===== src/rtl/dram_pkg.sv =====
// dram_pkg: FSM state encoding, timing defaults, CAS encodings and the 68030 lane decode shared by dram_ctl.
//   DRAMCTL_BURST_EN adds the burst CAS-precharge state BPRE.
package dram_pkg;

    localparam int MA_BITS          = 13;
    localparam int T_RCD_DEF        = 2;
    localparam int T_CAS_DEF        = 2;
    localparam int T_RP_DEF         = 3;
    localparam int REF_INTERVAL_DEF = 780;

    localparam logic [3:0] CAS_ALL  = 4'h0;
    localparam logic [3:0] CAS_NONE = 4'hF;

`ifdef DRAMCTL_BURST_EN
    typedef enum logic [3:0] {IDLE, RCD, CAS, ACK, PRE, REF_CAS, REF_RAS, REF_PRE, BPRE} state_t;
`else
    typedef enum logic [3:0] {IDLE, RCD, CAS, ACK, PRE, REF_CAS, REF_RAS, REF_PRE} state_t;
`endif

    // Active-low column strobes for a 32-bit port; nCAS[3] is byte offset 0.
    // Reads strobe every lane; writes strobe offsets a .. a+size-1, clipped at offset 3.
    function automatic logic [3:0] lane_mask(input logic [1:0] siz, input logic [1:0] a, input logic rnw);
        logic [2:0] n;
        logic [3:0] m;
        n = (siz == 2'b00) ? 3'd4 : {1'b0, siz};
        m = CAS_NONE;
        for (int o = 0; o < 4; o++)
            if (o >= int'(a) && o < int'(a) + int'(n)) m[3 - o] = 1'b0;
        return rnw ? CAS_ALL : m;
    endfunction

endpackage


===== src/rtl/dram_ctl_if.sv =====
// dram_ctl_if: 68030 bus side and DRAM side of one SIMM bank.
//   master: bus/system controller side (drives strobes, address, size); slave: the controller.
interface dram_ctl_if;
    import dram_pkg::*;

    logic               nDRAMSEL;
    logic               nAS;
    logic               nDS;
    logic               RnW;
    logic [1:0]         SIZ;
    logic [27:0]        ADDR;
    logic               nCBREQ;
    logic [1:0]         DSACK;
    logic               CBACK;
    logic               nRAS;
    logic [3:0]         nCAS;
    logic               nWE;
    logic [MA_BITS-1:0] MA;

    modport master (output nDRAMSEL, nAS, nDS, RnW, SIZ, ADDR, nCBREQ,
                    input  DSACK, CBACK, nRAS, nCAS, nWE, MA);
    modport slave  (input  nDRAMSEL, nAS, nDS, RnW, SIZ, ADDR, nCBREQ,
                    output DSACK, CBACK, nRAS, nCAS, nWE, MA);

endinterface


===== src/rtl/dram_refresh_timer.sv =====
// dram_refresh_timer: free-running refresh interval counter with a sticky request flag.
//   DRAM_CLK, RESET (async, active high); refClr in clears the request; refPending out.
//   Expiries while a request is already pending are dropped on purpose.
module dram_refresh_timer
    import dram_pkg::*;
#(
    parameter int REF_INTERVAL = REF_INTERVAL_DEF
) (
    input  logic DRAM_CLK,
    input  logic RESET,
    input  logic refClr,
    output logic refPending
);
    localparam int W = $clog2(REF_INTERVAL);

    logic [W-1:0] count;
    logic         expire;

    assign expire = count == W'(REF_INTERVAL - 1);

    // A new expiry wins over a clear on the same edge.
    always_ff @(posedge DRAM_CLK or posedge RESET) begin
        if (RESET) begin
            count      <= '0;
            refPending <= 1'b0;
        end else begin
            count      <= expire ? '0 : count + W'(1);
            refPending <= expire | (refPending & ~refClr);
        end
    end

endmodule


===== src/rtl/dram_ctl.sv =====
// dram_ctl: one-bank FPM DRAM controller turning 68030 async bus cycles into RAS/CAS/WE/MA, with CBR refresh.
//   DRAM_CLK, RESET (async, active high); bus: dram_ctl_if.slave (CPU strobes in; DSACK/CBACK and DRAM strobes out).
//   DRAMCTL_BURST_EN: enables cache line burst reads (CBACK, up to 4 longwords); otherwise CBACK is tied low.
module dram_ctl
    import dram_pkg::*;
#(
    parameter int T_RCD        = T_RCD_DEF,
    parameter int T_CAS        = T_CAS_DEF,
    parameter int T_RP         = T_RP_DEF,
    parameter int REF_INTERVAL = REF_INTERVAL_DEF
) (
    input logic       DRAM_CLK,
    input logic       RESET,
    dram_ctl_if.slave bus
);
    localparam int CW = 4;

    state_t             state;
    logic [CW-1:0]      cnt;
    logic [1:0]         asSync, selSync;
    logic               asN, selN, start, endAccess, refPending, refClr;
    logic               nRasR, nWeR, nWeLat;
    logic [3:0]         nCasR, laneR;
    logic [MA_BITS-1:0] maR, colR;
    logic [1:0]         dsackR;

    dram_refresh_timer #(.REF_INTERVAL(REF_INTERVAL)) uRefTimer (
        .DRAM_CLK  (DRAM_CLK),
        .RESET     (RESET),
        .refClr    (refClr),
        .refPending(refPending)
    );

    always_ff @(posedge DRAM_CLK or posedge RESET) begin
        if (RESET) begin
            asSync  <= 2'b11;
            selSync <= 2'b11;
        end else begin
            asSync  <= {asSync[0], bus.nAS};
            selSync <= {selSync[0], bus.nDRAMSEL};
        end
    end

    assign asN   = asSync[1];
    assign selN  = selSync[1];
    assign start = ~asN & ~selN;
    // nAS going away mid-access (BERR) and normal termination both release the row the same way.
    assign endAccess = asN && (state == RCD || state == CAS || state == ACK);
    assign refClr    = state == REF_PRE && cnt == CW'(T_RP - 1);

`ifdef DRAMCTL_BURST_EN
    logic [1:0] dsSync, cbSync, beat;
    logic       dsN, cbreqN, cbackR;

    always_ff @(posedge DRAM_CLK or posedge RESET) begin
        if (RESET) begin
            dsSync <= 2'b11;
            cbSync <= 2'b11;
        end else begin
            dsSync <= {dsSync[0], bus.nDS};
            cbSync <= {cbSync[0], bus.nCBREQ};
        end
    end

    assign dsN       = dsSync[1];
    assign cbreqN    = cbSync[1];
    assign bus.CBACK = cbackR;
`else
    assign bus.CBACK = 1'b0;
`endif

    always_ff @(posedge DRAM_CLK or posedge RESET) begin
        if (RESET) begin
            state  <= IDLE;
            cnt    <= '0;
            nRasR  <= 1'b1;
            nCasR  <= CAS_NONE;
            nWeR   <= 1'b1;
            nWeLat <= 1'b1;
            maR    <= '0;
            colR   <= '0;
            laneR  <= CAS_NONE;
            dsackR <= 2'b00;
`ifdef DRAMCTL_BURST_EN
            cbackR <= 1'b0;
            beat   <= 2'd0;
`endif
        end else if (endAccess) begin
            state  <= PRE;
            cnt    <= '0;
            nRasR  <= 1'b1;
            nCasR  <= CAS_NONE;
            nWeR   <= 1'b1;
            dsackR <= 2'b00;
`ifdef DRAMCTL_BURST_EN
            cbackR <= 1'b0;
`endif
        end else begin
            case (state)
                // Refresh has priority; a start seen on the same edge waits for it.
                IDLE: if (refPending) begin
                    state <= REF_CAS;
                    nCasR <= CAS_ALL;
                end else if (start) begin
                    state  <= RCD;
                    cnt    <= '0;
                    nRasR  <= 1'b0;
                    maR    <= bus.ADDR[27:15];
                    colR   <= bus.ADDR[14:2];
                    laneR  <= lane_mask(bus.SIZ, bus.ADDR[1:0], bus.RnW);
                    nWeLat <= bus.RnW;
`ifdef DRAMCTL_BURST_EN
                    beat   <= 2'd0;
`endif
                end
                // Column address and early-write nWE settle before CAS falls.
                RCD: begin
                    maR  <= colR;
                    nWeR <= nWeLat;
                    if (cnt == CW'(T_RCD - 1)) begin
                        state <= CAS;
                        cnt   <= '0;
                        nCasR <= laneR;
                    end else cnt <= cnt + CW'(1);
                end
                CAS: if (cnt == CW'(T_CAS - 1)) begin
                    state  <= ACK;
                    dsackR <= 2'b11;
`ifdef DRAMCTL_BURST_EN
                    if (beat == 2'd0) cbackR <= nWeLat & ~cbreqN;
`endif
                end else cnt <= cnt + CW'(1);
`ifdef DRAMCTL_BURST_EN
                // Next beat: nDS released while nAS held; column wraps within the 16-byte line.
                ACK: if (cbackR && cbreqN) cbackR <= 1'b0;
                else if (cbackR && dsN) begin
                    state  <= BPRE;
                    dsackR <= 2'b00;
                    nCasR  <= CAS_NONE;
                    maR    <= {colR[MA_BITS-1:2], colR[1:0] + 2'd1};
                    colR   <= {colR[MA_BITS-1:2], colR[1:0] + 2'd1};
                    beat   <= beat + 2'd1;
                    cbackR <= beat != 2'd2;
                end
                BPRE: begin
                    state <= CAS;
                    cnt   <= '0;
                    nCasR <= laneR;
                end
`endif
                PRE: if (cnt == CW'(T_RP - 1)) begin
                    state <= IDLE;
                    cnt   <= '0;
                end else cnt <= cnt + CW'(1);
                REF_CAS: begin
                    state <= REF_RAS;
                    cnt   <= '0;
                    nRasR <= 1'b0;
                end
                REF_RAS: if (cnt == CW'(T_RCD + T_CAS - 1)) begin
                    state <= REF_PRE;
                    cnt   <= '0;
                    nRasR <= 1'b1;
                    nCasR <= CAS_NONE;
                end else cnt <= cnt + CW'(1);
                REF_PRE: if (cnt == CW'(T_RP - 1)) begin
                    state <= IDLE;
                    cnt   <= '0;
                end else cnt <= cnt + CW'(1);
                default: ;
            endcase
        end
    end

    assign bus.nRAS  = nRasR;
    assign bus.nCAS  = nCasR;
    assign bus.nWE   = nWeR;
    assign bus.MA    = maR;
    // Raw nDS so DSACK follows the CPU's strobe release without synchronizer delay.
    assign bus.DSACK = dsackR & {2{~bus.nDS}};

endmodule


===== src/flat_wrapper.sv =====
// flat-port wrapper written by rule: the top's interface ports become plain ports
module dram_ctl_flat import dram_pkg::*;
#(
    parameter int T_RCD        = T_RCD_DEF,
    parameter int T_CAS        = T_CAS_DEF,
    parameter int T_RP         = T_RP_DEF,
    parameter int REF_INTERVAL = REF_INTERVAL_DEF
)
  (DRAM_CLK, RESET, bus_nDRAMSEL, bus_nAS, bus_nDS, bus_RnW, bus_SIZ, bus_ADDR, bus_nCBREQ, bus_DSACK, bus_CBACK, bus_nRAS, bus_nCAS, bus_nWE, bus_MA);
  dram_ctl_if bus_i ();
  input logic DRAM_CLK;
  input logic RESET;
  input wire logic [$bits(bus_i.nDRAMSEL)-1:0] bus_nDRAMSEL;
  input wire logic [$bits(bus_i.nAS)-1:0] bus_nAS;
  input wire logic [$bits(bus_i.nDS)-1:0] bus_nDS;
  input wire logic [$bits(bus_i.RnW)-1:0] bus_RnW;
  input wire logic [$bits(bus_i.SIZ)-1:0] bus_SIZ;
  input wire logic [$bits(bus_i.ADDR)-1:0] bus_ADDR;
  input wire logic [$bits(bus_i.nCBREQ)-1:0] bus_nCBREQ;
  output wire logic [$bits(bus_i.DSACK)-1:0] bus_DSACK;
  output wire logic [$bits(bus_i.CBACK)-1:0] bus_CBACK;
  output wire logic [$bits(bus_i.nRAS)-1:0] bus_nRAS;
  output wire logic [$bits(bus_i.nCAS)-1:0] bus_nCAS;
  output wire logic [$bits(bus_i.nWE)-1:0] bus_nWE;
  output wire logic [$bits(bus_i.MA)-1:0] bus_MA;
  assign bus_i.nDRAMSEL = bus_nDRAMSEL;
  assign bus_i.nAS = bus_nAS;
  assign bus_i.nDS = bus_nDS;
  assign bus_i.RnW = bus_RnW;
  assign bus_i.SIZ = bus_SIZ;
  assign bus_i.ADDR = bus_ADDR;
  assign bus_i.nCBREQ = bus_nCBREQ;
  assign bus_DSACK = bus_i.DSACK;
  assign bus_CBACK = bus_i.CBACK;
  assign bus_nRAS = bus_i.nRAS;
  assign bus_nCAS = bus_i.nCAS;
  assign bus_nWE = bus_i.nWE;
  assign bus_MA = bus_i.MA;
  dram_ctl #(.T_RCD(T_RCD), .T_CAS(T_CAS), .T_RP(T_RP), .REF_INTERVAL(REF_INTERVAL)) u_core (.DRAM_CLK(DRAM_CLK), .RESET(RESET), .bus(bus_i));
endmodule

===== config.mk =====
export PLATFORM = ihp-sg13g2
export DESIGN_NAME = dram_ctl_flat
export DESIGN_NICKNAME = d
export VERILOG_FILES = /design/src/rtl/dram_pkg.sv /design/src/rtl/dram_ctl_if.sv /design/src/rtl/dram_refresh_timer.sv /design/src/rtl/dram_ctl.sv /design/src/flat_wrapper.sv
export SDC_FILE = /design/constraint.sdc
export NUM_CORES = 1
export LEC_CHECK = 0
export BUFFER_PORTS_ARGS = -buffer_cell sg13g2_buf_2
export CAP_MARGIN = 20
export CELL_PAD_IN_SITES_DETAIL_PLACEMENT = 1
export CELL_PAD_IN_SITES_GLOBAL_PLACEMENT = 1
export CORE_AREA = 20 20 139 142
export DETAILED_ROUTE_END_ITERATION = 8
export DIE_AREA = 0 0 159 162
export GPL_TIMING_DRIVEN = 0
export PLACE_DENSITY_LB_ADDON = 0.1
export SYNTH_ARGS = -nofsm -noshare
export SYNTH_HDL_FRONTEND = slang
export SYNTH_SLANG_ARGS = --single-unit

===== constraint.sdc =====
create_clock -name DRAM_CLK -period 1.4 [get_ports DRAM_CLK]
set_input_delay 0.07 -clock DRAM_CLK [delete_from_list [all_inputs] [get_ports DRAM_CLK]]
set_output_delay 0.07 -clock DRAM_CLK [all_outputs]
set_load 0.05 [all_outputs]

==> results of run 1 <==
[stage by stage]
stage / hold WS (ps) / instances / power (µW)
after detailed placement: 183 / 375 / 5700
after global placement: 182 / 354 / 5620
after global routing: 1.04 / 422 / 7480
after floorplan: 121 / 298 / 5050
final: 7.49 / 422 / 7150
after CTS: 2.90 / 416 / 7130
[flip-flops by register name (all words and copies together), names as in the netlist]
| signal | flops |
|---|---|
| u_core.asSync | 2 |
| u_core.bus.MA | 13 |
| u_core.bus.nCAS | 4 |
| u_core.bus.nRAS | 1 |
| u_core.bus.nWE | 1 |
| u_core.cnt | 4 |
| u_core.colR | 13 |
| u_core.dsackR | 1 |
| u_core.laneR | 4 |
| u_core.nWeLat | 1 |
| u_core.selSync | 2 |
| u_core.state | 3 |
| u_core.uRefTimer.count | 10 |
| u_core.uRefTimer.refPending | 1 |
[per-layer routing]
layer	wire length, µm	up-vias	global-route usage (%)
Metal5	0	-	0
Metal4	231	0	0
Metal3	4870	38	9.51
Metal2	6620	1154	16.9
Metal1	-	1326	-
[power groups by stage]
stage	logic [µW]	clock network [µW]	registers (µW)
floorplan	1400	0	3640
global placement	2230	0	3390
detailed placement	2300	0	3400
CTS	2350	1390	3380
global route	2580	1470	3430
finish	2410	1360	3380
[layout by cell type, fill, tap and decap left out, drive strengths merged, types with 4 or more instances in the layout]
master and instances:
or2 5, nand3 9, dfrbpq 60, a21o 5, a22oi 8, nor3 10, nand2 20, and2 4
o21ai 20, dlygate4sd3 18, a21oi 15, nor2 14, inv 29, mux2 43, xnor2 5, nor4 4
buf 118, nand2b 6, nor2b 10, nand4 7
[logic make-up (layout without fill, tap and decap cells)]
logic type | count (synthesis) | count (layout) | synth area share [%]
buffers and inverters | 41 | 165 | 7.20
other | 1 | 1 | 0.129
AND/OR/NAND/NOR | 94 | 94 | 15.3
XOR/XNOR | 8 | 8 | 2.07
flip-flops | 60 | 60 | 52.3
multiplexers | 43 | 43 | 13.9
AO/OA/AOI/OAI | 51 | 51 | 9.10
[worst paths after layout]
kind,slack (ps),from,cells after the start,end
max in group asynchronous,570,RESET,5,u_core.uRefTimer.count[1]
worst max register to register,80,u_core.asSync[1],9,u_core.bus.MA[6]
min in group DRAM_CLK,20,bus_ADDR[15],3,u_core.bus.MA[0]
worst min register to register,200,u_core.selSync[0],0,u_core.selSync[1]
worst min-delay path,7,RESET,2,u_core.state[2]
worst max-delay path,80,u_core.asSync[1],9,u_core.bus.MA[6]
[layout make-up]
| cell class | count | area [µm²] |
|---|---|---|
| Clock inverter | 4 | 21.8 |
| Fill cell | 921 | 6790 |
| Timing Repair Buffer | 103 | 1040 |
| Buffer | 16 | 269 |
| Inverter | 25 | 136 |
| Sequential cell | 60 | 2940 |
| Tie cell | 1 | 7.26 |
| Multi-Input combinational cell | 196 | 2300 |
| Clock buffer | 17 | 392 |
[worst max-delay path, delay by kind of cell (launching register included)]
kind,cells,cell delay [ps]
buf+inv,5,510
flops,1,190
mux,1,140
simple gates,3,370
[what timing repair did]
action                                  4_1_cts  5_1_grt
endpoints found under the setup margin       22       34
resized for setup                             6        7
hold buffers                                 18        0
setup buffers                                 2        6
pin swaps                                     1        3
endpoints found under the hold margin        20        0
==> run metrics, run 1 <==
H-tree levels=4; syn_nets=335; pin count of the biggest net entering global routing=17; Core Region=0.0139 mm²; fin nets=457; GRT overflow=0; die width=159 µm; max-fanout violation count=1; max cap viols=0; Crit-path slowest cell=dfrbpq_1; CTS Buf Count=17; Net Switching=2090 µW; Hold Fails Final Rpt=0; layout cell share with drive strength beyond 1=24.9%; Reg clk slew, reported paths=30 ps; DRT Pass-1 Iters=4; status=finished with violations; count of input and output buffers=56; Sw Share=29.2%; synth cell count leaders=60 x dfrbpq_1, 43 x mux2_1, 25 x inv_1; Final WS setup=81.2 ps; Synth Flop Type=dfrbpq_1; WL/cell=27.8 µm; violated checks=fanout limit; die area=0.0258 mm²; Final Cycle Share=94.2%; Slew Limit Fails=0; area of placed instances=0.00628 mm²; Critical Path Max Stage Delay=190 ps; final core occ=51.1%; Reg power frac=47.2%; Layout Skew=3.55 ps; DP HPWL=8.76 mm; Yosys top cell by area=dfrbpq_1; antenna violations before repair=0; Routed Antenna Nets=0; final setup violation count=0; clock root cell=buf_4; top cell type's share of synthesized area=52.3%; Netlist Area Pre-Place=0.00562 mm²; DIE HEIGHT=162 µm; Critical Path, Cell by Cell=buf_8 -> buf_2 -> nand3b_1 -> nand2_2 -> nand3_1 -> buf_2 -> buf_8 -> buf_4 -> mux2_1; RSZ-0062 raised after global routing=no; vias in the first global route=2716; via count=2518; Area Growth Syn to Fin=26.3%; power per cell area=1010 mW/mm²; Critical Path AT=1530 ps; n_diodes=0; cell count after synthesis=298; I/O pin count=59; YS warnings=1; f_max=758 MHz; Well Taps=0; flops & latches, synth=60; worst skew pair latency=330 ps; top post-synthesis cells by area=dfrbpq_1 52%, mux2_1 14%, o21ai_1 3.2%; Seq/Total Area, Yosys=52.3%; Leak=0.436 µW; Slew headroom=89.6%; post-synthesis cell type count=35; Place WS=-212 ps; count leader, synth=dfrbpq_1; Fin Setup TNS=0 ps; Total GRT Usage=6.35%; Hold Path Class=input port to async pin; TritonCTS Sinks=60; Critical Path Sink Type=flip-flop; CTS tree=done; GP Congestion=0.512; DRC viols=0; First DRT Iteration DRCs=118; Period minus WS final=1320 ps; Least-Margin Pin Slew=260 ps; critical path class=flip-flop to flip-flop; Combinational Power Share=33.7%; worst vdd ir=42.8 mV; first-pass GRT wire length=18.5 mm; CP required=1610 ps; total internal power=5060 µW; Initial Util=40.5%; Design Area, Final=0.00710 mm²; Critical Path Start Type=flip-flop; Clk network pwr share=19.1%; WL final=11.7 mm; vias per cell=5.97; Cell Rows=31; worst-path fanout max=8; clk buf depth=2; syn avg cell area=18.9 µm²
Power figures use the tool's default switching activity.
==> run 2, diff against run 1 <==
--- a/config.mk
+++ b/config.mk
@@ -9,9 +9,9 @@
 export CAP_MARGIN = 20
 export CELL_PAD_IN_SITES_DETAIL_PLACEMENT = 1
 export CELL_PAD_IN_SITES_GLOBAL_PLACEMENT = 1
-export CORE_AREA = 20 20 139 142
+export CORE_AREA = 20 20 187 107
 export DETAILED_ROUTE_END_ITERATION = 8
-export DIE_AREA = 0 0 159 162
+export DIE_AREA = 0 0 207 127
 export GPL_TIMING_DRIVEN = 0
 export PLACE_DENSITY_LB_ADDON = 0.1
 export SYNTH_ARGS = -nofsm -noshare
==> run metrics, run 2 (synthesis results as in run 1) <==
status=finished with violations (unchanged); violated checks=fanout limit (unchanged); DRC viols=0 (unchanged); GP Congestion=0.466 (was 0.512); fin nets=457 (unchanged); total power=8140 µW (was 7150 µW); pin count of the biggest net entering global routing=17 (unchanged); DRT Pass-1 Iters=4 (unchanged); Final WS setup=55.7 ps (was 81.2 ps); Initial Util=40.6% (was 40.5%); WL/cell=28.5 µm (was 27.8 µm); GRT overflow=0 (unchanged); Layout Skew=6.62 ps (was 3.55 ps); Slew headroom=89.3% (was 89.6%); critical path class=flip-flop to flip-flop (unchanged); vias per cell=6.10 (was 5.97); via count=2574 (was 2518); RR Endpoint=u_core.bus.nCAS[0] (was u_core.bus.MA[6]); count of input and output buffers=56 (unchanged); clock root cell=buf_8 (was buf_4); Routed Antenna Nets=0 (unchanged); clk buf depth=2 (unchanged); Leak=0.424 µW (was 0.436 µW); worst-path fanout max=8 (unchanged); area of placed instances=0.00630 mm² (was 0.00628 mm²); Place WS=-136 ps (was -212 ps); antenna violations before repair=0 (unchanged); Area Growth Syn to Fin=32.5% (was 26.3%); first-pass GRT wire length=18.4 mm (was 18.5 mm); commonest non-fill, non-tap cell in the layout=buf_2 (unchanged); final setup violation count=0 (unchanged); I/O pin count=59 (unchanged); Critical Path, Cell by Cell=buf_16 -> buf_2 -> nor2b_2 -> nand2_2 -> a221oi_1 -> o21ai_1 -> buf_4 -> mux2_1 (was buf_8 -> buf_2 -> nand3b_1 -> nand2_2 -> nand3_1 -> buf_2 -> buf_8 -> buf_4 -> mux2_1); most frequent cells in the layout=65 x buf_2, 60 x dfrbpq_1, 43 x mux2_1 (was 66 x buf_2, 60 x dfrbpq_1, 43 x mux2_1); Well Taps=0 (unchanged); max cap viols=0 (unchanged); power per cell area=1090 mW/mm² (was 1010 mW/mm²); CTS tree=done (unchanged); hold path startpoint=bus_ADDR[1]; Worst R2R Path Depth=8 (was 9); Total GRT Usage=6.33% (was 6.35%); worst skew pair latency=290 ps (was 330 ps); Period minus WS final=1340 ps (was 1320 ps); TritonCTS Sinks=60 (unchanged); WHS Endpoint=u_core.laneR[2]; Hold Path Class=input port to flip-flop (was input port to async pin); Critical Path Sink Type=flip-flop (unchanged); Core Region=0.0139 mm² (about the same); Hold Fails Final Rpt=0 (unchanged); CTS Buf Count=17 (unchanged); Final Cycle Share=96.0% (was 94.2%); layout cell share with drive strength beyond 1=25.1% (was 24.9%); Critical Path Start Type=flip-flop (unchanged); H-tree levels=4 (unchanged); WL final=12.0 mm (was 11.7 mm); worst r2r src=u_core.cnt[0] (was u_core.asSync[1]); f_max=744 MHz (was 758 MHz); DIE HEIGHT=127 µm (was 162 µm); Critical Path AT=1520 ps (was 1530 ps); R2R Setup Slk=60 ps (was 80 ps); Least-Margin Pin Slew=269 ps (was 260 ps); DP HPWL=9.12 mm (was 8.76 mm); CP required=1570 ps (was 1610 ps); Reg clk slew, reported paths=30 ps (about the same); max-fanout violation count=1 (unchanged); n_diodes=0 (unchanged); Hold Path Depth=4; vias in the first global route=2747 (was 2716); die area=0.0263 mm² (was 0.0258 mm²); final core occ=53.8% (was 51.1%); die width=207 µm (was 159 µm); Design Area, Final=0.00745 mm² (was 0.00710 mm²); Cell Rows=22 (was 31); First DRT Iteration DRCs=139 (was 118); Critical Path Max Stage Delay=210 ps (was 190 ps); worst vdd ir=6.42 mV (was 42.8 mV); Crit-path slowest cell=dfrbpq_1 (unchanged); WHS=40.8 ps (was 7.49 ps); Slew Limit Fails=0 (unchanged)
run 2: critical path: cells and delay by family (launching register included):
kind,cells,cell delay (ps)
compound gates,2,280
buf+inv,3,310
flops,1,210
mux,1,140
simple gates,2,280
run 2: what timing repair did:
item	4_1_cts	5_1_grt
setup endpoints to repair	27	34
pin swaps	1	2
hold buffers	16	0
endpoints found under the hold margin	18	0
setup buffers	2	6
gates resized for setup	5	9
run 2: where the power goes:
group	switching (µW)	internal [µW]
combinational	1340	1050
clock	637	1710
sequential	237	3150
total	2220	5920
run 2: layout make-up:
type	instances	area, µm²
fill	874	6400
inverter	25	136
timing repair buffer	103	1020
buffer	16	269
sequential	60	2940
clock buffer	17	749
clock inverter	4	21.8
multi-input combinational	196	2310
tie	1	7.26
run 2: how the worst max path moves through the flow:
stage                           startpoint  slack [ps]                 end  cells past startpoint
after floorplan                      RESET          70    u_core.asSync[0]                      1
after global placement               RESET        -400    u_core.asSync[0]                      2
after detailed placement  u_core.asSync[1]        -140    u_core.bus.MA[2]                      9
after CTS                    u_core.cnt[0]          10       u_core.cnt[1]                      7
after global routing         u_core.cnt[0]          -8  u_core.bus.nCAS[2]                      8
final                        u_core.cnt[0]          60  u_core.bus.nCAS[0]                      8
run 2: layer usage:
layer | global-route usage [%] | wire length, µm | up-vias
Metal1 | - | - | 1323
Metal2 | 16.5 | 6770 | 1211
Metal3 | 9.70 | 5010 | 40
Metal4 | 0 | 236 | 0
Metal5 | 0 | 0 | -
run 2: metrics by stage:
step                      cells  TNS (ps)
after floorplan             298         0
after global placement      354    -22560
final                       422         0
after detailed placement    377     -1760
after CTS                   416         0
after global routing        422     -21.9
